The PDK used here is ASAP7 with modified .lib files: the timing, capacitance and power values were changed, while the .lef, .gds and wire RC files are unchanged. All results below are for the modified .lib, and differ from what the original PDK gives.

$ cat config.mk
export PLATFORM = asap7
export DESIGN_NAME = control_unit
export DESIGN_NICKNAME = d
export VERILOG_FILES = /design/src/rtl/control_unit.sv
export SDC_FILE = /design/constraint.sdc
export NUM_CORES = 1
export LEC_CHECK = 0
export ABC_CLOCK_PERIOD_IN_PS = 175
export BUFFER_PORTS_ARGS = -buffer_cell BUFx2_ASAP7_75t_R
export CAP_MARGIN = 30
export CORE_MARGIN = 1
export CORE_UTILIZATION = 50
export CORNER = TC
export CTS_BUF_LIST = BUFx8_ASAP7_75t_R BUFx16f_ASAP7_75t_R
export CTS_CLUSTER_DIAMETER = 5
export DETAILED_ROUTE_END_ITERATION = 10
export GPL_TIMING_DRIVEN = 0
export PLACE_DENSITY = 0.79
export SETUP_SLACK_MARGIN = 20.0
export SYNTH_ARGS = -nofsm -noshare
export SYNTH_HDL_FRONTEND = slang
export SYNTH_SLANG_ARGS = --single-unit
export TC_NLDM_LIB_FILES = /design/modified/asap7sc7p5t_AO_RVT_TT_nldm_211120.lib /design/modified/asap7sc7p5t_INVBUF_RVT_TT_nldm_220122.lib /design/modified/asap7sc7p5t_OA_RVT_TT_nldm_211120.lib /design/modified/asap7sc7p5t_SIMPLE_RVT_TT_nldm_211120.lib /design/modified/asap7sc7p5t_SEQ_RVT_TT_nldm_220123.lib
$ cat constraint.sdc
# times in ps, capacitances in fF
create_clock -name clk -period 175 [get_ports clk]
set_clock_uncertainty 10 [all_clocks]
set_input_delay 8.75 -clock clk [delete_from_list [all_inputs] [get_ports clk]]
set_output_delay 8.75 -clock clk [all_outputs]
set_load 2 [all_outputs]
$ cat src/rtl/control_unit.sv
// -----------------------------------------------------------------------------
// control_unit
//
// Moore FSM controller for the 16-bit datapath. It holds the program counter
// (PC) and the instruction register (IR). It fetches from a synchronous
// instruction ROM with one cycle of latency, decodes the 4-bit opcode in
// IR[15:12], and sequences NOOP, STORE, LOAD, ADD, SUB and HALT. The datapath
// control outputs connect one-to-one to the datapath ports.
//
// Instruction timing: FETCH, DECODE, execute (3 cycles). LOAD uses two execute
// cycles (LOAD_A, LOAD_B), so it takes 4 cycles. HALT is held until reset.
//
// Optional feature (compile-time macro CU_JUMP_EN):
//   defined   : opcode 6 is JUMP. PC <= IR[PC_W-1:0], zero-extended when
//               PC_W > 12. No datapath writes. Fetching resumes at the target.
//   undefined : opcode 6 decodes as NOOP and the JUMP state is unreachable.
//
// Parameters
//   PC_W       PC / instruction address width (program space 2**PC_W words)
//
// Ports
//   clk        system clock; all state updates happen on posedge
//   reset      synchronous, active-high; forces INIT, PC=0, IR=0
//   I_data     instruction ROM q, valid one cycle after I_addr is sampled
//   I_addr     instruction ROM address (always equals PC)
//   D_addr     data memory address
//   D_wr       data memory write enable (forced low while reset=1)
//   RF_sel     register write-data select: 0 = ALU result, 1 = data memory q
//   RF_W_en    register file write enable (forced low while reset=1)
//   WriteAddr  register file write address, IR[3:0]
//   rdAddrA    register file read address A, IR[11:8]
//   rdAddrB    register file read address B, IR[7:4]
//   ALU_s0     ALU function: 0 = pass-zero, 1 = A+B, 2 = A-B
//   PC_out     monitor: current PC
//   IR_out     monitor: current IR
//   state_out  monitor: current state encoding
//   halted     high while in HALT
// -----------------------------------------------------------------------------
module control_unit #(
    parameter int unsigned PC_W = 7
) (
    input  logic            clk,
    input  logic            reset,
    input  logic [15:0]     I_data,
    output logic [PC_W-1:0] I_addr,
    output logic [7:0]      D_addr,
    output logic            D_wr,
    output logic            RF_sel,
    output logic            RF_W_en,
    output logic [3:0]      WriteAddr,
    output logic [3:0]      rdAddrA,
    output logic [3:0]      rdAddrB,
    output logic [2:0]      ALU_s0,
    output logic [PC_W-1:0] PC_out,
    output logic [15:0]     IR_out,
    output logic [3:0]      state_out,
    output logic            halted
);

    // State encodings are visible on state_out and must stay fixed.
    localparam logic [3:0] StInit   = 4'd0;
    localparam logic [3:0] StFetch  = 4'd1;
    localparam logic [3:0] StDecode = 4'd2;
    localparam logic [3:0] StLoadA  = 4'd3;
    localparam logic [3:0] StLoadB  = 4'd4;
    localparam logic [3:0] StStore  = 4'd5;
    localparam logic [3:0] StAdd    = 4'd6;
    localparam logic [3:0] StSub    = 4'd7;
    localparam logic [3:0] StNoop   = 4'd8;
    localparam logic [3:0] StHalt   = 4'd9;
    localparam logic [3:0] StJump   = 4'd10;

    // Opcodes, taken from IR[15:12].
    localparam logic [3:0] OpNoop  = 4'd0;
    localparam logic [3:0] OpStore = 4'd1;
    localparam logic [3:0] OpLoad  = 4'd2;
    localparam logic [3:0] OpAdd   = 4'd3;
    localparam logic [3:0] OpSub   = 4'd4;
    localparam logic [3:0] OpHalt  = 4'd5;
`ifdef CU_JUMP_EN
    localparam logic [3:0] OpJump  = 4'd6;
`endif

    // ALU function codes.
    localparam logic [2:0] AluZero = 3'd0;
    localparam logic [2:0] AluAdd  = 3'd1;
    localparam logic [2:0] AluSub  = 3'd2;

    logic [3:0]      state_q, state_d;
    logic [PC_W-1:0] pc_q, pc_d;
    logic [15:0]     ir_q, ir_d;
    logic [3:0]      opcode;

    // Raw enables before reset gating.
    logic            d_wr_raw;
    logic            rf_we_raw;

    assign opcode = ir_q[15:12];

`ifdef CU_JUMP_EN
    // The jump target is the low bits of IR. It is zero-extended when PC_W
    // is wider than the 12-bit operand field.
    logic [PC_W-1:0] jump_tgt;

    always_comb begin
        jump_tgt = '0;
        for (int i = 0; i < int'(PC_W); i++) begin
            if (i < 12) begin
                jump_tgt[i] = ir_q[i];
            end
        end
    end
`endif

    // -------------------------------------------------------------------------
    // Next-state, PC and IR
    // -------------------------------------------------------------------------
    always_comb begin
        state_d = state_q;
        pc_d    = pc_q;
        ir_d    = ir_q;

        case (state_q)
            StInit: begin
                pc_d    = '0;
                state_d = StFetch;
            end

            StFetch: begin
                // The ROM already holds the word for the current PC.
                // The increment wraps naturally at 2**PC_W.
                ir_d    = I_data;
                pc_d    = pc_q + PC_W'(1);
                state_d = StDecode;
            end

            StDecode: begin
                case (opcode)
                    OpNoop:  state_d = StNoop;
                    OpStore: state_d = StStore;
                    OpLoad:  state_d = StLoadA;
                    OpAdd:   state_d = StAdd;
                    OpSub:   state_d = StSub;
                    OpHalt:  state_d = StHalt;
`ifdef CU_JUMP_EN
                    OpJump: begin
                        // Load PC on entry to JUMP, so PC already holds the
                        // target while in JUMP. The ROM then samples the
                        // target on the JUMP->FETCH edge, and I_data is
                        // valid in the following FETCH.
                        pc_d    = jump_tgt;
                        state_d = StJump;
                    end
`endif
                    default: state_d = StNoop;  // illegal opcodes act as NOOP
                endcase
            end

            StLoadA: state_d = StLoadB;

            StLoadB, StStore, StAdd, StSub, StNoop, StJump: state_d = StFetch;

            StHalt: state_d = StHalt;

            default: state_d = StInit;
        endcase
    end

    always_ff @(posedge clk) begin
        if (reset) begin
            state_q <= StInit;
            pc_q    <= '0;
            ir_q    <= '0;
        end else begin
            state_q <= state_d;
            pc_q    <= pc_d;
            ir_q    <= ir_d;
        end
    end

    // -------------------------------------------------------------------------
    // Moore output decode from state and IR
    // -------------------------------------------------------------------------
    always_comb begin
        D_addr    = 8'h00;
        d_wr_raw  = 1'b0;
        RF_sel    = 1'b0;
        rf_we_raw = 1'b0;
        ALU_s0    = AluZero;

        case (state_q)
            StLoadA: begin
                // First LOAD cycle: the address is presented so that the
                // data memory output can settle. Nothing is written yet.
                D_addr = ir_q[11:4];
                RF_sel = 1'b1;
            end
            StLoadB: begin
                D_addr    = ir_q[11:4];
                RF_sel    = 1'b1;
                rf_we_raw = 1'b1;
            end
            StStore: begin
                D_addr   = ir_q[7:0];
                d_wr_raw = 1'b1;
            end
            StAdd: begin
                ALU_s0    = AluAdd;
                rf_we_raw = 1'b1;
            end
            StSub: begin
                ALU_s0    = AluSub;
                rf_we_raw = 1'b1;
            end
            default: begin
            end
        endcase
    end

    // Reset gates the write enables combinationally. An instruction that is
    // interrupted by reset therefore never commits on the reset edge.
    assign D_wr    = d_wr_raw & ~reset;
    assign RF_W_en = rf_we_raw & ~reset;

    // Register addresses are fixed IR fields. They only matter when an
    // enable is set.
    assign WriteAddr = ir_q[3:0];
    assign rdAddrA   = ir_q[11:8];
    assign rdAddrB   = ir_q[7:4];

    assign I_addr    = pc_q;
    assign PC_out    = pc_q;
    assign IR_out    = ir_q;
    assign state_out = state_q;
    assign halted    = (state_q == StHalt);

endmodule

$ cat asap7_excerpts/config.mk
# From asap7/config.mk (excerpt)
# The design's config.mk overrides what is set with ?=.
export DONT_USE_CELLS          = *x1p*_ASAP7* *xp*_ASAP7*
export DONT_USE_CELLS          += SDF* ICG*
export MIN_ROUTING_LAYER       ?= M2
export MIN_CLK_ROUTING_LAYER   ?= M4
export MAX_ROUTING_LAYER       ?= M7
$ cat asap7_excerpts/tech.lef
# From asap7/lef/asap7_tech_1x_201209.lef (excerpt)
LAYER M2
  TYPE ROUTING ;
  DIRECTION HORIZONTAL ;
  WIDTH 0.018 ;
  PITCH 0.045 0.036 ;
END M2
LAYER M3
  TYPE ROUTING ;
  DIRECTION VERTICAL ;
  PITCH 0.036 ;
  WIDTH 0.018 ;
END M3
LAYER M4
  TYPE ROUTING ;
  DIRECTION HORIZONTAL ;
  PITCH 0.048 ;
  WIDTH 0.024 ;
END M4
LAYER M5
  TYPE ROUTING ;
  DIRECTION VERTICAL ;
  PITCH 0.048 ;
  WIDTH 0.024 ;
END M5
LAYER M6
  TYPE ROUTING ;
  DIRECTION HORIZONTAL ;
  PITCH 0.064 ;
  WIDTH 0.032 ;
END M6
LAYER M7
  TYPE ROUTING ;
  DIRECTION VERTICAL ;
  PITCH 0.064 ;
  WIDTH 0.032 ;
  TYPE ROUTING ;
  DIRECTION VERTICAL ;
END M7
# From asap7/lef/asap7sc7p5t_28_R_1x_220121a.lef (excerpt)
SITE asap7sc7p5t
  CLASS CORE ;
  SIZE 0.054 BY 0.270 ;
END asap7sc7p5t
$ cat asap7_excerpts/setRC.tcl
# From asap7/setRC.tcl (excerpt)
# kohm/um and fF/um, for estimates until the routed wires are extracted.
set_layer_rc -layer M2 -resistance 4.62311E-02 -capacitance 1.84542E-01
set_layer_rc -layer M3 -resistance 3.63251E-02 -capacitance 1.53955E-01
set_layer_rc -layer M4 -resistance 2.03083E-02 -capacitance 1.89434E-01
set_layer_rc -layer M5 -resistance 1.93005E-02 -capacitance 1.71593E-01
set_layer_rc -layer M6 -resistance 1.18619E-02 -capacitance 1.76146E-01
set_layer_rc -layer M7 -resistance 1.25311E-02 -capacitance 1.47030E-01
set_wire_rc -signal -resistance 3.23151E-02 -capacitance 1.73323E-01
set_wire_rc -clock -resistance 5.13971E-02 -capacitance 1.44549E-01
$ cat asap7_excerpts/modified/cells.lib
/* modified .lib (not the original values) */
/* An excerpt, not the whole library; the values are the modified ones that the flow read. Cells:
   for some kinds of gate, the type with the most total area after synthesis of the first run. It
   also covers part of the worst setup path after synthesis of the first run. Some of that path's
   arcs have their delay table, with only the index points near the path's slews and loads. Of an
   arc's conditions, only those that set its delay on the path are kept. The other tables are
   samples, cut to their first index points. Units and nominal conditions, the same in each file,
   are given once. Everything else is left out. */
/* /design/modified/asap7sc7p5t_AO_RVT_TT_nldm_211120.lib (modified) */
library (asap7sc7p5t_AO_RVT_TT_nldm_211120) {
  delay_model : table_lookup;
  capacitive_load_unit (1,ff);
  leakage_power_unit : "1pW";
  time_unit : "1ps";
  voltage_unit : "1V";
  nom_voltage : 0.7;
  lu_table_template (delay_template_7x7_x1) {
    variable_1 : input_net_transition;
    variable_2 : total_output_net_capacitance;
  }
  cell (AO21x1_ASAP7_75t_R) {
    area : 0.08748;
    leakage_power () {
      value : 182;
    }
    pin (Y) {
      direction : output;
      function : "(A1 * A2) + (B)";
      timing () {
        related_pin : "A1";
        timing_sense : positive_unate;
        timing_type : combinational;
        cell_rise (delay_template_7x7_x1) {
          index_1 ("5, 10, 20");
          index_2 ("0.72, 1.44, 2.88");
          values ( \
            "12.6214, 15.0986, 19.6001", \
            "13.46, 15.9361, 20.4334", \
            "15.0005, 17.4792, 21.9856" \
          );
        }
      }
    }
    pin (A1) {
      direction : input;
      capacitance : 0.517103;
      rise_capacitance : 0.517103;
      fall_capacitance : 0.509155;
    }
    pin (A2) {
      direction : input;
      capacitance : 0.530119;
      rise_capacitance : 0.530119;
      fall_capacitance : 0.529737;
    }
    pin (B) {
      direction : input;
      capacitance : 0.530785;
      rise_capacitance : 0.524994;
      fall_capacitance : 0.530785;
    }
  }
}
/* /design/modified/asap7sc7p5t_INVBUF_RVT_TT_nldm_220122.lib (modified) */
library (asap7sc7p5t_INVBUF_RVT_TT_nldm_211120) {
  lu_table_template (delay_template_7x7_x1) {
    variable_1 : input_net_transition;
    variable_2 : total_output_net_capacitance;
  }
  power_lut_template (power_template_7x7_x1) {
    variable_1 : input_transition_time;
    variable_2 : total_output_net_capacitance;
  }
  cell (BUFx12f_ASAP7_75t_R) {
    area : 0.26244;
    pin (Y) {
      direction : output;
      function : "A";
      timing () {
        related_pin : "A";
        timing_sense : positive_unate;
        timing_type : combinational;
        cell_rise (delay_template_7x7_x1) {
          index_1 ("10, 20");
          index_2 ("5.76, 11.52, 23.04");
          values ( \
            "8.81972, 10.1644, 12.5052", \
            "10.5009, 11.8392, 14.1816" \
          );
        }
      }
    }
    pin (A) {
      direction : input;
      capacitance : 2.01488;
      rise_capacitance : 2.01488;
      fall_capacitance : 2.01361;
    }
  }
  cell (BUFx2_ASAP7_75t_R) {
    area : 0.0729;
    leakage_power () {
      value : 211.46;
    }
    pin (Y) {
      direction : output;
      function : "A";
      internal_power () {
        related_pin : "A";
        rise_power (power_template_7x7_x1) {
          index_1 ("5, 10");
          index_2 ("1.44, 2.88, 5.76");
          values ( \
            "0.21029, 0.220346, 0.229427", \
            "0.205879, 0.2151, 0.225384" \
          );
        }
      }
    }
    pin (A) {
      direction : input;
      capacitance : 0.45948;
      rise_capacitance : 0.45948;
      fall_capacitance : 0.459438;
    }
  }
  cell (BUFx6f_ASAP7_75t_R) {
    area : 0.1458;
    pin (Y) {
      direction : output;
      function : "A";
      timing () {
        related_pin : "A";
        timing_sense : positive_unate;
        timing_type : combinational;
        cell_fall (delay_template_7x7_x1) {
          index_1 ("10, 20");
          index_2 ("2.88, 5.76");
          values ( \
            "9.19662, 10.3668", \
            "11.0554, 12.209" \
          );
        }
      }
    }
    pin (A) {
      direction : input;
      capacitance : 1.03447;
      rise_capacitance : 1.03345;
      fall_capacitance : 1.03447;
    }
  }
  cell (INVx1_ASAP7_75t_R) {
    area : 0.04374;
    leakage_power () {
      value : 81.3425;
    }
    pin (Y) {
      direction : output;
      function : "!A";
    }
    pin (A) {
      direction : input;
      capacitance : 0.564134;
      rise_capacitance : 0.564134;
      fall_capacitance : 0.563879;
    }
  }
  cell (INVx8_ASAP7_75t_R) {
    area : 0.1458;
    pin (Y) {
      direction : output;
      function : "!A";
      timing () {
        related_pin : "A";
        timing_sense : negative_unate;
        timing_type : combinational;
        cell_fall (delay_template_7x7_x1) {
          index_1 ("5, 10, 20");
          index_2 ("5.76, 11.52, 23.04");
          values ( \
            "4.15741, 5.83869, 9.15609", \
            "5.26988, 7.05677, 10.4314", \
            "6.86346, 9.19528, 12.8013" \
          );
        }
      }
    }
    pin (A) {
      direction : input;
      capacitance : 4.19562;
      rise_capacitance : 4.19562;
      fall_capacitance : 4.19316;
    }
  }
}
/* /design/modified/asap7sc7p5t_OA_RVT_TT_nldm_211120.lib (modified) */
library (asap7sc7p5t_OA_RVT_TT_nldm_211120) {
  lu_table_template (delay_template_7x7_x1) {
    variable_1 : input_net_transition;
    variable_2 : total_output_net_capacitance;
  }
  power_lut_template (power_template_7x7_x1) {
    variable_1 : input_transition_time;
    variable_2 : total_output_net_capacitance;
  }
  cell (OA211x2_ASAP7_75t_R) {
    area : 0.11664;
    leakage_power () {
      value : 199.642;
    }
    pin (Y) {
      direction : output;
      function : "(A1 * B * C) + (A2 * B * C)";
      timing () {
        related_pin : "B";
        timing_sense : positive_unate;
        timing_type : combinational;
        when : "(A1 * A2 * C)";
        cell_fall (delay_template_7x7_x1) {
          index_1 ("5, 10, 20");
          index_2 ("1.44, 2.88");
          values ( \
            "24.9139, 27.7604", \
            "26.1531, 29.0235", \
            "28.4964, 31.3529" \
          );
        }
      }
      internal_power () {
        related_pin : "C";
        when : "(!A1 * A2 * B)";
        rise_power (power_template_7x7_x1) {
          index_1 ("5, 10");
          index_2 ("1.44, 2.88");
          values ( \
            "0.218941, 0.226133", \
            "0.216648, 0.224002" \
          );
        }
      }
    }
    pin (A1) {
      direction : input;
      capacitance : 0.400235;
      rise_capacitance : 0.396161;
      fall_capacitance : 0.400235;
    }
    pin (A2) {
      direction : input;
      capacitance : 0.423865;
      rise_capacitance : 0.423654;
      fall_capacitance : 0.423865;
    }
    pin (B) {
      direction : input;
      capacitance : 0.322926;
      rise_capacitance : 0.322926;
      fall_capacitance : 0.31779;
    }
    pin (C) {
      direction : input;
      capacitance : 0.331652;
      rise_capacitance : 0.331652;
      fall_capacitance : 0.324602;
    }
  }
}
/* /design/modified/asap7sc7p5t_SIMPLE_RVT_TT_nldm_211120.lib (modified) */
library (asap7sc7p5t_SIMPLE_RVT_TT_nldm_211120) {
  lu_table_template (delay_template_7x7_x1) {
    variable_1 : input_net_transition;
    variable_2 : total_output_net_capacitance;
  }
  cell (AND4x1_ASAP7_75t_R) {
    area : 0.10206;
    leakage_power () {
      value : 152.011;
    }
    pin (Y) {
      direction : output;
      function : "(A * B * C * D)";
      timing () {
        related_pin : "A";
        timing_sense : positive_unate;
        timing_type : combinational;
        cell_rise (delay_template_7x7_x1) {
          index_1 ("5, 10");
          index_2 ("0.72, 1.44, 2.88");
          values ( \
            "19.8121, 22.9154, 28.1666", \
            "20.6613, 23.791, 29.0036" \
          );
        }
      }
    }
    pin (A) {
      direction : input;
      capacitance : 0.541104;
      rise_capacitance : 0.540051;
      fall_capacitance : 0.541104;
    }
    pin (B) {
      direction : input;
      capacitance : 0.502794;
      rise_capacitance : 0.502794;
      fall_capacitance : 0.492464;
    }
    pin (C) {
      direction : input;
      capacitance : 0.499867;
      rise_capacitance : 0.499867;
      fall_capacitance : 0.487842;
    }
    pin (D) {
      direction : input;
      capacitance : 0.516679;
      rise_capacitance : 0.516679;
      fall_capacitance : 0.50487;
    }
  }
  cell (NAND2x1_ASAP7_75t_R) {
    area : 0.08748;
    leakage_power () {
      value : 197.069;
    }
    pin (Y) {
      direction : output;
      function : "(!A) + (!B)";
      timing () {
        related_pin : "A";
        timing_sense : negative_unate;
        timing_type : combinational;
        cell_rise (delay_template_7x7_x1) {
          index_1 ("5, 10");
          index_2 ("0.72, 1.44");
          values ( \
            "5.49986, 7.07089", \
            "6.40902, 8.03162" \
          );
        }
      }
    }
    pin (A) {
      direction : input;
      capacitance : 0.980281;
      rise_capacitance : 0.980281;
      fall_capacitance : 0.944431;
    }
    pin (B) {
      direction : input;
      capacitance : 0.980428;
      rise_capacitance : 0.978955;
      fall_capacitance : 0.980428;
    }
  }
  cell (NOR2x1_ASAP7_75t_R) {
    area : 0.08748;
    leakage_power () {
      value : 128.018;
    }
    pin (Y) {
      direction : output;
      function : "(!A * !B)";
      timing () {
        related_pin : "A";
        timing_sense : negative_unate;
        timing_type : combinational;
        cell_rise (delay_template_7x7_x1) {
          index_1 ("5, 10, 20");
          index_2 ("0.72, 1.44, 2.88");
          values ( \
            "4.74803, 6.18335, 9.01095", \
            "5.51725, 6.9639, 9.8062", \
            "6.73855, 8.3483, 11.2058" \
          );
        }
      }
    }
    pin (A) {
      direction : input;
      capacitance : 0.690938;
      rise_capacitance : 0.664983;
      fall_capacitance : 0.690938;
    }
    pin (B) {
      direction : input;
      capacitance : 0.701854;
      rise_capacitance : 0.701854;
      fall_capacitance : 0.70015;
    }
  }
  cell (OR2x2_ASAP7_75t_R) {
    area : 0.08748;
    leakage_power () {
      value : 310.885;
    }
    pin (Y) {
      direction : output;
      function : "(A) + (B)";
      timing () {
        related_pin : "B";
        timing_sense : positive_unate;
        timing_type : combinational;
        cell_fall (delay_template_7x7_x1) {
          index_1 ("5, 10, 20");
          index_2 ("1.44, 2.88, 5.76");
          values ( \
            "11.8249, 13.6137, 16.5628", \
            "12.5313, 14.3117, 17.2728", \
            "14.2073, 15.988, 18.9516" \
          );
        }
      }
    }
    pin (A) {
      direction : input;
      capacitance : 0.456045;
      rise_capacitance : 0.445912;
      fall_capacitance : 0.456045;
    }
    pin (B) {
      direction : input;
      capacitance : 0.468688;
      rise_capacitance : 0.468688;
      fall_capacitance : 0.467603;
    }
  }
  cell (OR4x2_ASAP7_75t_R) {
    area : 0.11664;
    pin (Y) {
      direction : output;
      function : "(A) + (B) + (C) + (D)";
      timing () {
        related_pin : "C";
        timing_sense : positive_unate;
        timing_type : combinational;
        cell_fall (delay_template_7x7_x1) {
          index_1 ("5, 10");
          index_2 ("2.88, 5.76");
          values ( \
            "25.7137, 29.5765", \
            "26.2915, 30.1373" \
          );
        }
      }
    }
    pin (A) {
      direction : input;
      capacitance : 0.534827;
      rise_capacitance : 0.534827;
      fall_capacitance : 0.533913;
    }
    pin (B) {
      direction : input;
      capacitance : 0.496419;
      rise_capacitance : 0.485872;
      fall_capacitance : 0.496419;
    }
    pin (C) {
      direction : input;
      capacitance : 0.493492;
      rise_capacitance : 0.483251;
      fall_capacitance : 0.493492;
    }
    pin (D) {
      direction : input;
      capacitance : 0.509164;
      rise_capacitance : 0.498092;
      fall_capacitance : 0.509164;
    }
  }
  cell (TIELOx1_ASAP7_75t_R) {
    area : 0.04374;
    leakage_power () {
      value : 2.43372;
    }
    pin (L) {
      direction : output;
      function : "0";
    }
  }
  cell (XNOR2x2_ASAP7_75t_R) {
    area : 0.16038;
    leakage_power () {
      value : 347.709;
    }
    pin (Y) {
      direction : output;
      function : "(A * B) + (!A * !B)";
      timing () {
        related_pin : "A";
        timing_sense : positive_unate;
        timing_type : combinational;
        when : "B";
        cell_rise (delay_template_7x7_x1) {
          index_1 ("5, 10, 20");
          index_2 ("1.44, 2.88");
          values ( \
            "13.183, 15.4078", \
            "13.8781, 16.1026", \
            "15.2315, 17.4487" \
          );
        }
      }
    }
    pin (A) {
      direction : input;
      capacitance : 0.748944;
      rise_capacitance : 0.745663;
      fall_capacitance : 0.748944;
    }
    pin (B) {
      direction : input;
      capacitance : 0.724068;
      rise_capacitance : 0.724068;
      fall_capacitance : 0.643543;
    }
  }
}
/* /design/modified/asap7sc7p5t_SEQ_RVT_TT_nldm_220123.lib (modified) */
library (asap7sc7p5t_SEQ_RVT_TT_nldm_220123) {
  lu_table_template (delay_template_7x7) {
    variable_1 : input_net_transition;
    variable_2 : total_output_net_capacitance;
  }
  power_lut_template (passive_power_template_7x1) {
    variable_1 : input_transition_time;
  }
  cell (DFFHQNx1_ASAP7_75t_R) {
    area : 0.2916;
    leakage_power () {
      value : 310.145;
    }
    pin (QN) {
      direction : output;
      function : "IQN";
      timing () {
        related_pin : "CLK";
        timing_sense : non_unate;
        timing_type : rising_edge;
        cell_rise (delay_template_7x7) {
          index_1 ("5, 10, 20");
          index_2 ("0.72, 1.44, 2.88, 5.76");
          values ( \
            "28.1314, 31.0551, 35.8169, 43.8015", \
            "29.1668, 32.0938, 36.8567, 44.8402", \
            "31.1218, 34.0496, 38.812, 46.7961" \
          );
        }
      }
    }
    pin (CLK) {
      direction : input;
      capacitance : 0.375041;
      rise_capacitance : 0.374829;
      fall_capacitance : 0.375041;
      internal_power () {
        when : "(!D * !QN)";
        fall_power (passive_power_template_7x1) {
          index_1 ("5, 10");
          values ( \
            "1.06734, 1.06095" \
          );
        }
      }
    }
    pin (D) {
      direction : input;
      capacitance : 0.441469;
      rise_capacitance : 0.441469;
      fall_capacitance : 0.439008;
    }
    ff (IQN,IQNN) {
      clocked_on : "CLK";
      next_state : "!D";
    }
  }
}
The following results are with the modified .lib, not the original.
# The excerpt's cells in the synthesized netlist of the first run
# synth_cells_by_type
lib_cell,n,area_um2
DFFHQNx1,27,7.873
BUFx2,40,2.916
OA211x2,20,2.333
BUFx6f,11,1.604
OR2x2,18,1.575
INVx1,26,1.137
AND4x1,6,0.612
NAND2x1,7,0.612
NOR2x1,5,0.437
AO21x1,4,0.350
BUFx12f,1,0.262
XNOR2x2,1,0.160
INVx8,1,0.146
OR4x2,1,0.117
TIELOx1,1,0.044
other types (14),46,5.001
total,215,25.180

# Worst setup path after synthesis of the first run, arc by arc
# OpenSTA, ideal clock, no wires.
# synth_launch
kind,register to register
launch_clock_arrival_ps,0.0
# synth_path_arcs
lib_cell,arc,edge_in_out,input_transition_ps,fanout,output_load_fF,cell_delay_ps,t_out_ps
DFFHQNx1,CLK -> QN,rise -> rise,0.0,1,2.01,31.9,31.9
BUFx12f,A -> Y,rise -> rise,17.8,10,10.09,11.1,43.1
INVx8,A -> Y,rise -> fall,6.7,8,5.29,4.4,47.5
OR4x2,C -> Y,fall -> fall,4.7,8,4.31,27.6,75.1
BUFx6f,A -> Y,fall -> fall,14.3,10,5.11,10.9,86.0
OR2x2,B -> Y,fall -> fall,5.5,1,0.32,10.5,96.5
OA211x2,B -> Y,fall -> fall,3.9,1,1.03,23.8,120.3
BUFx6f,A -> Y,fall -> fall,10.1,1,0.44,8.2,128.5
# synth_capture
t_arrival_ps,128.5
required_ps,162.5
path_slack_ps,34.0

The following results are with the modified .lib, not the original.
==> metrics.txt, run 1 <==
DR vias/cell=6.00; clock sink total=27; first-pass GRT wire length=834 um; Pleak=56.0 nW; Ys Warns=1; sequential share of the synthesized area=31.3%; CP Class=reg -> out; DRT antenna net count=0; Setup crit end kind=primary output; gr ovfl total=0; Port Buffer Count=77; Mean Syn Cell Area=0.117 sq um; M3 WL post-DR=241 um; CP bufs+invs=3; starting DRC count in detailed routing=14; VDD IR max=8.97 mV; Max stage delay on crit path=30 ps; Hold Path Class=in -> reg; min Tclk post-route=152 ps; Fin Hold WS=2.86 ps; die outline width=9.10 um; final-report max-slew violation count=0; hpwl dp=430 um; Remaining DRCs=0; DRT M2 WL=189 um; CTS max path bufs=2; Via Count=2101; layout overhead on the synthesized area=32.6%; Worst Path Arrival=133 ps; total CTS buffers=3; Worst-path clk slew=9 ps; DR pass1 iterations=2; CP max-delay cell=DFFHQNx1; Unique masters post-synth=29; Reg area=7.87 sq um; Tot GR Track Use=7.93%; crit path max fanout=10; Synth Register Bits=27; highest metal used=M5; cell row count=25; RSZ-0062 raised after global routing=false; slew of the pin with the lowest slew margin=29.2 ps; Worst Path Required=156 ps; post-synthesis cell count=215; fin crit share=86.8%; total power=1.21 mW; worst skew pair latency=23 ps; die area=82.7 sq um; DIE HEIGHT=9.10 um; total of max-cap violations=0; combined area of the multi-input logic cells=11.0 sq um; Power Dens Cells=36400 nW/um^2; vias in the first global route=1975; syn_nets=233; largest net degree at the start of global routing=16; top cells by area, synth=DFFHQNx1 (31%), BUFx2 (12%), OA211x2 (9.3%), BUFx6f (6.4%), OR2x2 (6.3%); GPL Wtd Cong=0.520; endpoints failing hold=0; post-synth top area cell=DFFHQNx1; Max-slew headroom=90.9%; I/O pin cnt=79; Yosys top cell area share=31.3%; WL final=526 um; proportion of layout cells with a drive suffix above 1=65.3%; final core utilization=70.5%; Core Area=47.4 sq um; nets=319; Filler Cell Count=280; CP Launch Type=flip-flop; largest delay contributor family on the critical path=buffers and inverters; final setup vio count=0; Initial Util=53.1%; setup TNS=0 ps; M4 WL=59 um; cells along the critical path=BUFx12 -> NAND2x1 -> OR2x2 -> AO21x1 -> BUFx6f -> OAI22x1 -> BUFx2; Peak Freq=6580 MHz; status=complete, no violations; H-tree Lvls=1; synthesized area=25.2 sq um; CTS tree=done; DR WL/cell=1.50 um; Root Driver=BUFx8; antenna cells=0
-- registers in the layout, summed over array words and instances (netlist names) --
name / count
I_addr: 7
state_out: 4
IR_out: 16
-- metrics by stage --
| step | cell area, sq um | cells | setup slack [ps] |
|---|---|---|---|
| global placement | 32.3 | 342 | 28.5 |
| finish | 33.4 | 350 | 23.1 |
| global route | 33.4 | 350 | 19.6 |
| detailed placement | 32.3 | 342 | 28.4 |
| floorplan | 25.2 | 215 | 34.0 |
| CTS | 33.2 | 350 | 21.5 |
-- synthesized netlist by cell type --
master	number
XNOR2x2	1
OA211x2	20
BUFx2	40
TIELOx1	1
BUFx3	1
AND5x1	1
OR3x1	1
AO21x1	4
BUFx6f	11
AND2x2	6
INVx1	26
BUFx12f	1
AND3x1	4
AO221x1	1
INVx8	1
OAI22x1	8
OAI21x1	2
NAND3x1	2
OA21x2	6
OR4x1	7
AND4x1	6
OR2x2	18
DFFHQNx1	27
NOR2x1	5
NAND2x1	7
INVx2	3
AOI21x1	3
OR4x2	1
AND4x2	1
-- what timing repair did --
action                                 in CTS  in global routing
pin swaps                                   0                  1
cloned                                      0                  0
resized for setup                           3                 10
hold buffers                                3                  0
setup buffers                               1                  0
setup endpoints to repair                   9                  9
endpoints found under the hold margin       4                  0
-- cells in the final DEF (no fill, tap or decap) --
master    instances
BUFx2           111
DFFHQNx1         27
INVx1            26
OA211x2          20
OR2x2            18
BUFx6f           12
BUFx3             9
OAI22x1           8
NAND2x1           7
OR4x1             7
AND4x1            6
AND2x2            6
OA21x2            6
INVx2             4
AND3x1            4
AO21x1            4
NOR2x1            4
AOI21x1           3
BUFx8             3
OAI21x1           2
NAND3x1           2
BUFx12            1
INVx8             1
BUFx4f            1
NOR2x2            1
AND4x2            1
OR4x2             1
AND5x1            1
AO221x1           1
XNOR2x2           1
OR3x1             1
TIELOx1           1
-- report_power, final --
| group | leakage, nW | switching (mW) | internal [mW] |
|---|---|---|---|
| registers | 8.15 | 0.0315 | 0.487 |
| clock network | 1.19 | 0.0500 | 0.0732 |
| logic | 46.7 | 0.219 | 0.355 |
| total | 56.0 | 0.300 | 0.915 |
-- metal layers --
layer | GRT usage [%] | vias up
M7 | 0 | -
M6 | 0 | 0
M5 | 3.22 | 0
M4 | 3.70 | 51
M3 | 16.1 | 139
M2 | 15.6 | 1068
M1 | - | 843
-- tightest hold or removal path: stages --
cell and delay (ps):
BUFx2 7, BUFx2 9, NOR2x1 8, NAND3x1 7, NAND2x1 3
-- path summary, 6_finish.rpt --
| kind | endpoint | slack, ps | depth (start not counted) | startpoint |
|---|---|---|---|---|
| max | D_addr[3] | 23 | 7 | state_out[1]$_SDFF_PP0_ |
| min | I_addr[6]$_SDFFE_PP0P_ | 3 | 5 | reset |
| max reg2reg | IR_out[10]$_SDFFE_PP0P_ | 27 | 7 | state_out[1]$_SDFF_PP0_ |
| min reg2reg | I_addr[6]$_SDFFE_PP0P_ | 28 | 3 | I_addr[6]$_SDFFE_PP0P_ |
-- cell type report --
class	count	area share, %
Buffer	53	14.8
Multi-Input combinational cell	104	32.9
Inverter	30	4.37
Clock inverter	1	0.175
Timing Repair Buffer	81	18.0
Clock buffer	3	1.57
Tap cell	50	4.37
Sequential cell	27	23.6
Tie cell	1	0.131
-- logic make-up after synthesis --
logic type	share of synthesized area (%)
buffers and inverters	25.1
and+or+nand+nor	22.2
AOI/OAI and AO/OA	20.6
DFF	31.3
xor gates and xnor gates	0.637
other	0.174
Note: power is estimated with default switching activity, not from simulation.
==> run 2: changes to the inputs <==
--- a/config.mk
+++ b/config.mk
@@ -8,8 +8,9 @@
 export ABC_CLOCK_PERIOD_IN_PS = 175
 export BUFFER_PORTS_ARGS = -buffer_cell BUFx2_ASAP7_75t_R
 export CAP_MARGIN = 30
-export CORE_MARGIN = 1
-export CORE_UTILIZATION = 50
+export CELL_PAD_IN_SITES_DETAIL_PLACEMENT = 1
+export CELL_PAD_IN_SITES_GLOBAL_PLACEMENT = 1
+export CORE_UTILIZATION = 37
 export CORNER = TC
 export CTS_BUF_LIST = BUFx8_ASAP7_75t_R BUFx16f_ASAP7_75t_R
 export CTS_CLUSTER_DIAMETER = 5
The following results are with the modified .lib, not the original.
==> run 2 against run 1 <==
Compared with the run above: utilization down 19 points; critical path depth stayed put; clock-buffer cell count stayed put; clock power barely moved; sequential power is essentially flat; global-route usage down 0.72 points; via count shrank 0.62%; largest power group unchanged; highest routed layer unchanged.
==> metrics.txt, run 2 (synthesis gave the netlist of run 1 again) <==
Max stage delay on crit path=31 ps (about the same); Power Dens Cells=36300 nW/um^2 (-0.16%); Worst Path Required=156 ps (about the same); proportion of layout cells with a drive suffix above 1=65.9% (+0.57 points); gr ovfl total=0 (unchanged); endpoints failing hold=0 (unchanged); DRT antenna net count=0 (unchanged); CTS tree=done; clock share of power=9.8% (-0.3 points); slew of the pin with the lowest slew margin=31.6 ps (+2.44 ps); Port Buffer Count=77 (unchanged); final setup vio count=0 (unchanged); CP most frequent cell=BUFx3; DR pass1 iterations=3 (+1); commonest non-fill, non-tap cells in the layout=BUFx2 (109), DFFHQNx1 (27), INVx1 (27); most common cell after layout, fill and taps aside=BUFx2; Flop pwr share=41.5% (-1.2 points); DIE HEIGHT=10.2 um (+13%); crit path max fanout=7 (-3); Filler Cell Count=514 (+84%); Root Driver=BUFx8; CP max-delay cell=DFFHQNx1; cell row count=30 (+20%); setup TNS=0 ps (unchanged); Worst-path clk slew=10 ps (about the same); Core Area=66.5 sq um (+40%); clock sink total=27 (unchanged); RSZ-0062 raised after global routing=true; Initial Util=37.9% (-15 points); CP Class=reg -> out; total CTS buffers=3 (unchanged); total power=1.25 mW (+2.7%); starting DRC count in detailed routing=10 (-4); Hold Path Class=in -> reg; Max-slew headroom=90.1% (-0.76 points); DR vias/cell=5.72 (-4.7%); die area=105 sq um (+27%); total of max-cap violations=0 (unchanged); M3 WL post-DR=273 um (+13%); hpwl dp=470 um (+9.4%); Gate power share=48.7% (+1.5 points); layout overhead on the synthesized area=36.4%; Sw Ratio=24.9% (+0.21 points); VDD IR max=7.36 mV (-18%); CTS max path bufs=2 (unchanged); antenna cells=0 (unchanged); GPL Wtd Cong=0.543 (+4.4%); pre-CTS setup slack=25.4 ps (-3.04 ps); final core utilization=51.6% (-19 points); max FFs per register=16 (unchanged); die outline width=10.2 um (+13%); Worst Path Arrival=134 ps (about the same); M4 WL=73 um (+24%); Tot GR Track Use=7.22% (-0.72 points); min Tclk post-route=153 ps (+0.731 ps); DR WL/cell=1.66 um (+11%); worst skew pair latency=24 ps (about the same); first-pass GRT wire length=953 um (+14%); Fin Hold WS=5.33 ps (+2.47 ps); post-route setup slack=22.3 ps (-0.731 ps); r2r setup slk=23 ps (-4 ps); I/O pin cnt=79 (unchanged); Via Count=2088 (-0.62%); net switching power=0.311 mW (+3.6%); fin crit share=87.2% (+0.42 points); DRT M2 WL=237 um (+25%); largest delay contributor family on the critical path=buffers and inverters; Peak Freq=6550 MHz (-0.48%); vias in the first global route=2040 (+3.3%); status=complete, no violations; H-tree Lvls=1 (unchanged); internal power=0.936 mW (+2.4%); Remaining DRCs=0 (unchanged); cells along the critical path=BUFx12 -> NAND2x2 -> OR2x2 -> AO21x1 -> BUFx3 -> OAI22x1 -> BUFx3; Setup crit end kind=primary output; CP Launch Type=flip-flop; CP bufs+invs=3 (unchanged); final-report max-slew violation count=0 (unchanged); Pleak=57.9 nW (+3.4%); largest net degree at the start of global routing=15 (-1); WL final=607 um (+15%); nets=324 (+1.6%)
[run 2: cell types whose count changed in the layout (fill, tap and decap cells not counted), sizes merged]
cell / previous run / this run
BUF: 137 / 142
[run 2: worst min-delay path, stage by stage]
cell     delay (ps)
BUFx2             7
BUFx2            10
NOR2x1            8
NAND3x1           7
NAND2x1           3
[run 2: path summary, 6_finish.rpt]
check	from	to	cells after the start
setup / recovery	state_out[1]$_SDFF_PP0_	D_addr[4]	7
hold / removal	reset	I_addr[6]$_SDFFE_PP0P_	5
setup reg to reg	state_out[2]$_SDFF_PP0_	IR_out[13]$_SDFFE_PP0P_	7
hold reg to reg	I_addr[6]$_SDFFE_PP0P_	I_addr[6]$_SDFFE_PP0P_	3
[run 2: per-stage QoR]
step                      area, sq um  instances
final                            34.3        365
after global routing             34.3        365
after CTS                        33.5        360
after detailed placement         32.5        352
after global placement           32.5        352
after floorplan                  25.2        215
[run 2: power by group through the flow]
stage | Clock, mW | Combinational, mW | Sequential, mW
5_1_grt | 0.130 | 0.632 | 0.521
3_5_place_dp | 0 | 0.572 | 0.527
3_3_place_gp | 0 | 0.567 | 0.527
2_1_floorplan | 0 | 0.437 | 0.523
4_1_cts | 0.124 | 0.581 | 0.519
6_report | 0.122 | 0.607 | 0.518
[run 2: what timing repair did]
action / in CTS / in global routing
gates resized for setup: 4 / 15
gates cloned: 0 / 1
endpoints found under the hold margin: 4 / 0
hold buffers: 3 / 0
pin swaps: 0 / 5
setup buffers: 1 / 4
setup endpoints to repair: 9 / 14
[run 2: area by class of cell]
type	count	area (sq um)	area share (%)
tie	1	0.0437	0.127
timing repair buffer	86	6.47	18.9
multi-input combinational	104	11.1	32.2
clock buffer	3	0.525	1.53
sequential	27	7.87	22.9
inverter	30	1.46	4.25
tap	60	1.75	5.10
buffer	53	5.12	14.9
clock inverter	1	0.0437	0.127
[run 2: per-layer routing]
metal | GRT usage (%) | up-vias | share of wire [%]
M1 | - | 853 | -
M2 | 15.1 | 1071 | 39
M3 | 13.7 | 130 | 45
M4 | 4.30 | 34 | 12
M5 | 2.20 | 0 | 3.6
M6 | 0 | 0 | 0
M7 | 0 | - | 0
==> run 3: changes to the inputs <==
--- a/config.mk
+++ b/config.mk
@@ -16,6 +16,7 @@
 export CTS_CLUSTER_DIAMETER = 5
 export DETAILED_ROUTE_END_ITERATION = 10
 export GPL_TIMING_DRIVEN = 0
+export MAX_ROUTING_LAYER = M5
 export PLACE_DENSITY = 0.79
 export SETUP_SLACK_MARGIN = 20.0
 export SYNTH_ARGS = -nofsm -noshare
The following results are with the modified .lib, not the original.
==> run 3 against run 2 <==
Compared with the run above: sequential cell count unchanged; hold slack got worse by 0.26 ps; cell area rose by 0.38%; non-clock buffer count is 2 higher; critical path depth decreased by 1; maximum frequency grew 0.51%; largest cell class unchanged.
==> metrics.txt, run 3 (synthesis gave the netlist of run 1 again) <==
Fin Hold WS=5.07 ps (-0.262 ps); Filler Cell Count=515 (+0.19%); r2r setup slk=23 ps (about the same); final setup vio count=0 (unchanged); crit path max fanout=10 (+3); die outline width=10.2 um (unchanged); starting DRC count in detailed routing=18 (+8); Worst-path clk slew=9 ps (about the same); Flop pwr share=41.3% (-0.2 points); CP Class=reg -> reg; nets=326 (+0.62%); proportion of layout cells with a drive suffix above 1=66.1% (+0.22 points); CTS max path bufs=2 (unchanged); Hold Path Class=in -> reg; Root Driver=BUFx8; Power Dens Cells=36400 nW/um^2 (+0.23%); worst skew pair latency=23 ps (about the same); fin crit share=86.8% (-0.44 points); Pleak=58.0 nW (+0.11%); DR pass1 iterations=2 (-1); DR vias/cell=5.77 (+0.93%); first-pass GRT wire length=949 um (-0.42%); WL final=612 um (+0.82%); Initial Util=37.9% (unchanged); status=complete, no violations; VDD IR max=7.50 mV (+2.0%); Sw Ratio=24.9% (-0.030 points); I/O pin cnt=79 (unchanged); total power=1.25 mW (+0.61%); Setup crit end kind=flip-flop; net switching power=0.312 mW (+0.49%); Tot GR Track Use=9.36% (+2.1 points); total CTS buffers=3 (unchanged); Reg area=7.87 sq um (unchanged); hpwl dp=470 um (unchanged); layout overhead on the synthesized area=36.9%; Remaining DRCs=0 (unchanged); Gate power share=49.0% (+0.3 points); Worst Path Required=187 ps (+30 ps); vias in the first global route=2051 (+0.54%); endpoints failing hold=0 (unchanged); min Tclk post-route=152 ps (-0.778 ps); RSZ-0062 raised after global routing=true; final-report max-slew violation count=0 (unchanged); clock share of power=9.7% (about the same); GPL Wtd Cong=0.601 (+11%); combined area of the multi-input logic cells=11.1 sq um (unchanged); Port Buffer Count=77 (unchanged); CP Launch Type=flip-flop; max FFs per register=16 (unchanged); FF-to-FF End=IR_out[13]$_SDFFE_PP0P_; die area=105 sq um (unchanged); DRT antenna net count=0 (unchanged); setup TNS=0 ps (unchanged); DR WL/cell=1.67 um (+0.27%); Worst Path Arrival=163 ps (+30 ps); crit path to=IR_out[13]$_SDFFE_PP0P_; clock sink total=27 (unchanged); Max-slew headroom=90.1% (about the same); Via Count=2119 (+1.5%); post-route setup slack=23.1 ps (+0.778 ps); internal power=0.942 mW (+0.65%); antenna cells=0 (unchanged); cell row count=30 (unchanged); Worst Reg-to-Reg Cells=6 (-1); Worst Setup SP=state_out[3]$_SDFF_PP0_; DIE HEIGHT=10.2 um (unchanged); CTS tree=done; commonest non-fill, non-tap cells in the layout=BUFx2 (112), DFFHQNx1 (27), INVx1 (27); slew of the pin with the lowest slew margin=31.6 ps (-0.0642 ps); gr ovfl total=0 (unchanged); Core Area=66.5 sq um (unchanged); pre-CTS setup slack=25.3 ps (-0.0741 ps); total of max-cap violations=0 (unchanged); RR Startpoint=state_out[3]$_SDFF_PP0_; H-tree Lvls=1 (unchanged); largest net degree at the start of global routing=15 (unchanged); most common cell after layout, fill and taps aside=BUFx2; Peak Freq=6580 MHz (+0.51%)
run 3: changes by cell type in the layout (fill, tap and decap cells not counted):
| cell | previous run | this run |
|---|---|---|
| BUFx2 | 109 | 112 |
| BUFx3 | 16 | 15 |
run 3: repair_timing:
item | in CTS | in global routing
resized for setup | 4 | 12
cloned | 0 | 1
setup buffers | 1 | 6
hold buffers | 3 | 0
endpoints found under the setup margin | 9 | 9
endpoints found under the hold margin | 4 | 0
pin swaps | 0 | 4
run 3: critical path, cell delays in order, from the launching register on:
cell and delay (ps):
DFFHQNx1 40, INVx2 12, OR4x2 29, BUFx6f 12, OR2x2 11, OA211x2 24
BUFx6f 8
run 3: cell type report:
cell class	instances	share of cell area [%]
Tap cell	60	5.08
Clock inverter	1	0.127
Tie cell	1	0.127
Timing Repair Buffer	88	19.2
Clock buffer	3	1.52
Buffer	53	14.8
Multi-Input combinational cell	104	32.1
Inverter	30	4.23
Sequential cell	27	22.8
run 3: how the worst min path moves through the flow:
stage          cells past startpoint  slack (ps)  startpoint                     end
2_1_floorplan                      1          -4       reset  I_addr[1]$_SDFFE_PP0P_
3_3_place_gp                       2           8       reset  I_addr[1]$_SDFFE_PP0P_
3_5_place_dp                       2           8       reset  I_addr[1]$_SDFFE_PP0P_
4_1_cts                            5           4       reset  I_addr[6]$_SDFFE_PP0P_
5_1_grt                            5           5       reset  I_addr[6]$_SDFFE_PP0P_
6_report                           5           5       reset  I_addr[6]$_SDFFE_PP0P_
run 3: stage by stage:
| stage | std cells | instance area (sq um) | util [%] |
|---|---|---|---|
| floorplan | 215 | 25.2 | - |
| global placement | 352 | 32.5 | 48.9 |
| detailed placement | 352 | 32.5 | 48.9 |
| CTS | 360 | 33.5 | 50.4 |
| global route | 367 | 34.5 | 51.8 |
| finish | 367 | 34.5 | 51.8 |
run 3: per-layer routing:
metal	track usage, %	vias up	wire, um
M1	-	857	-
M5	2.61	0	29
M4	3.90	34	66
M7	-	-	0
M6	-	0	0
M2	15.4	1106	248
M3	13.4	122	267
run 3: power by group through the flow:
| stage | Combinational (mW) | Sequential (mW) | Clock [mW] |
|---|---|---|---|
| floorplan | 0.437 | 0.523 | 0 |
| global route | 0.639 | 0.521 | 0.129 |
| global placement | 0.567 | 0.527 | 0 |
| finish | 0.615 | 0.518 | 0.122 |
| detailed placement | 0.572 | 0.527 | 0 |
| CTS | 0.581 | 0.519 | 0.124 |
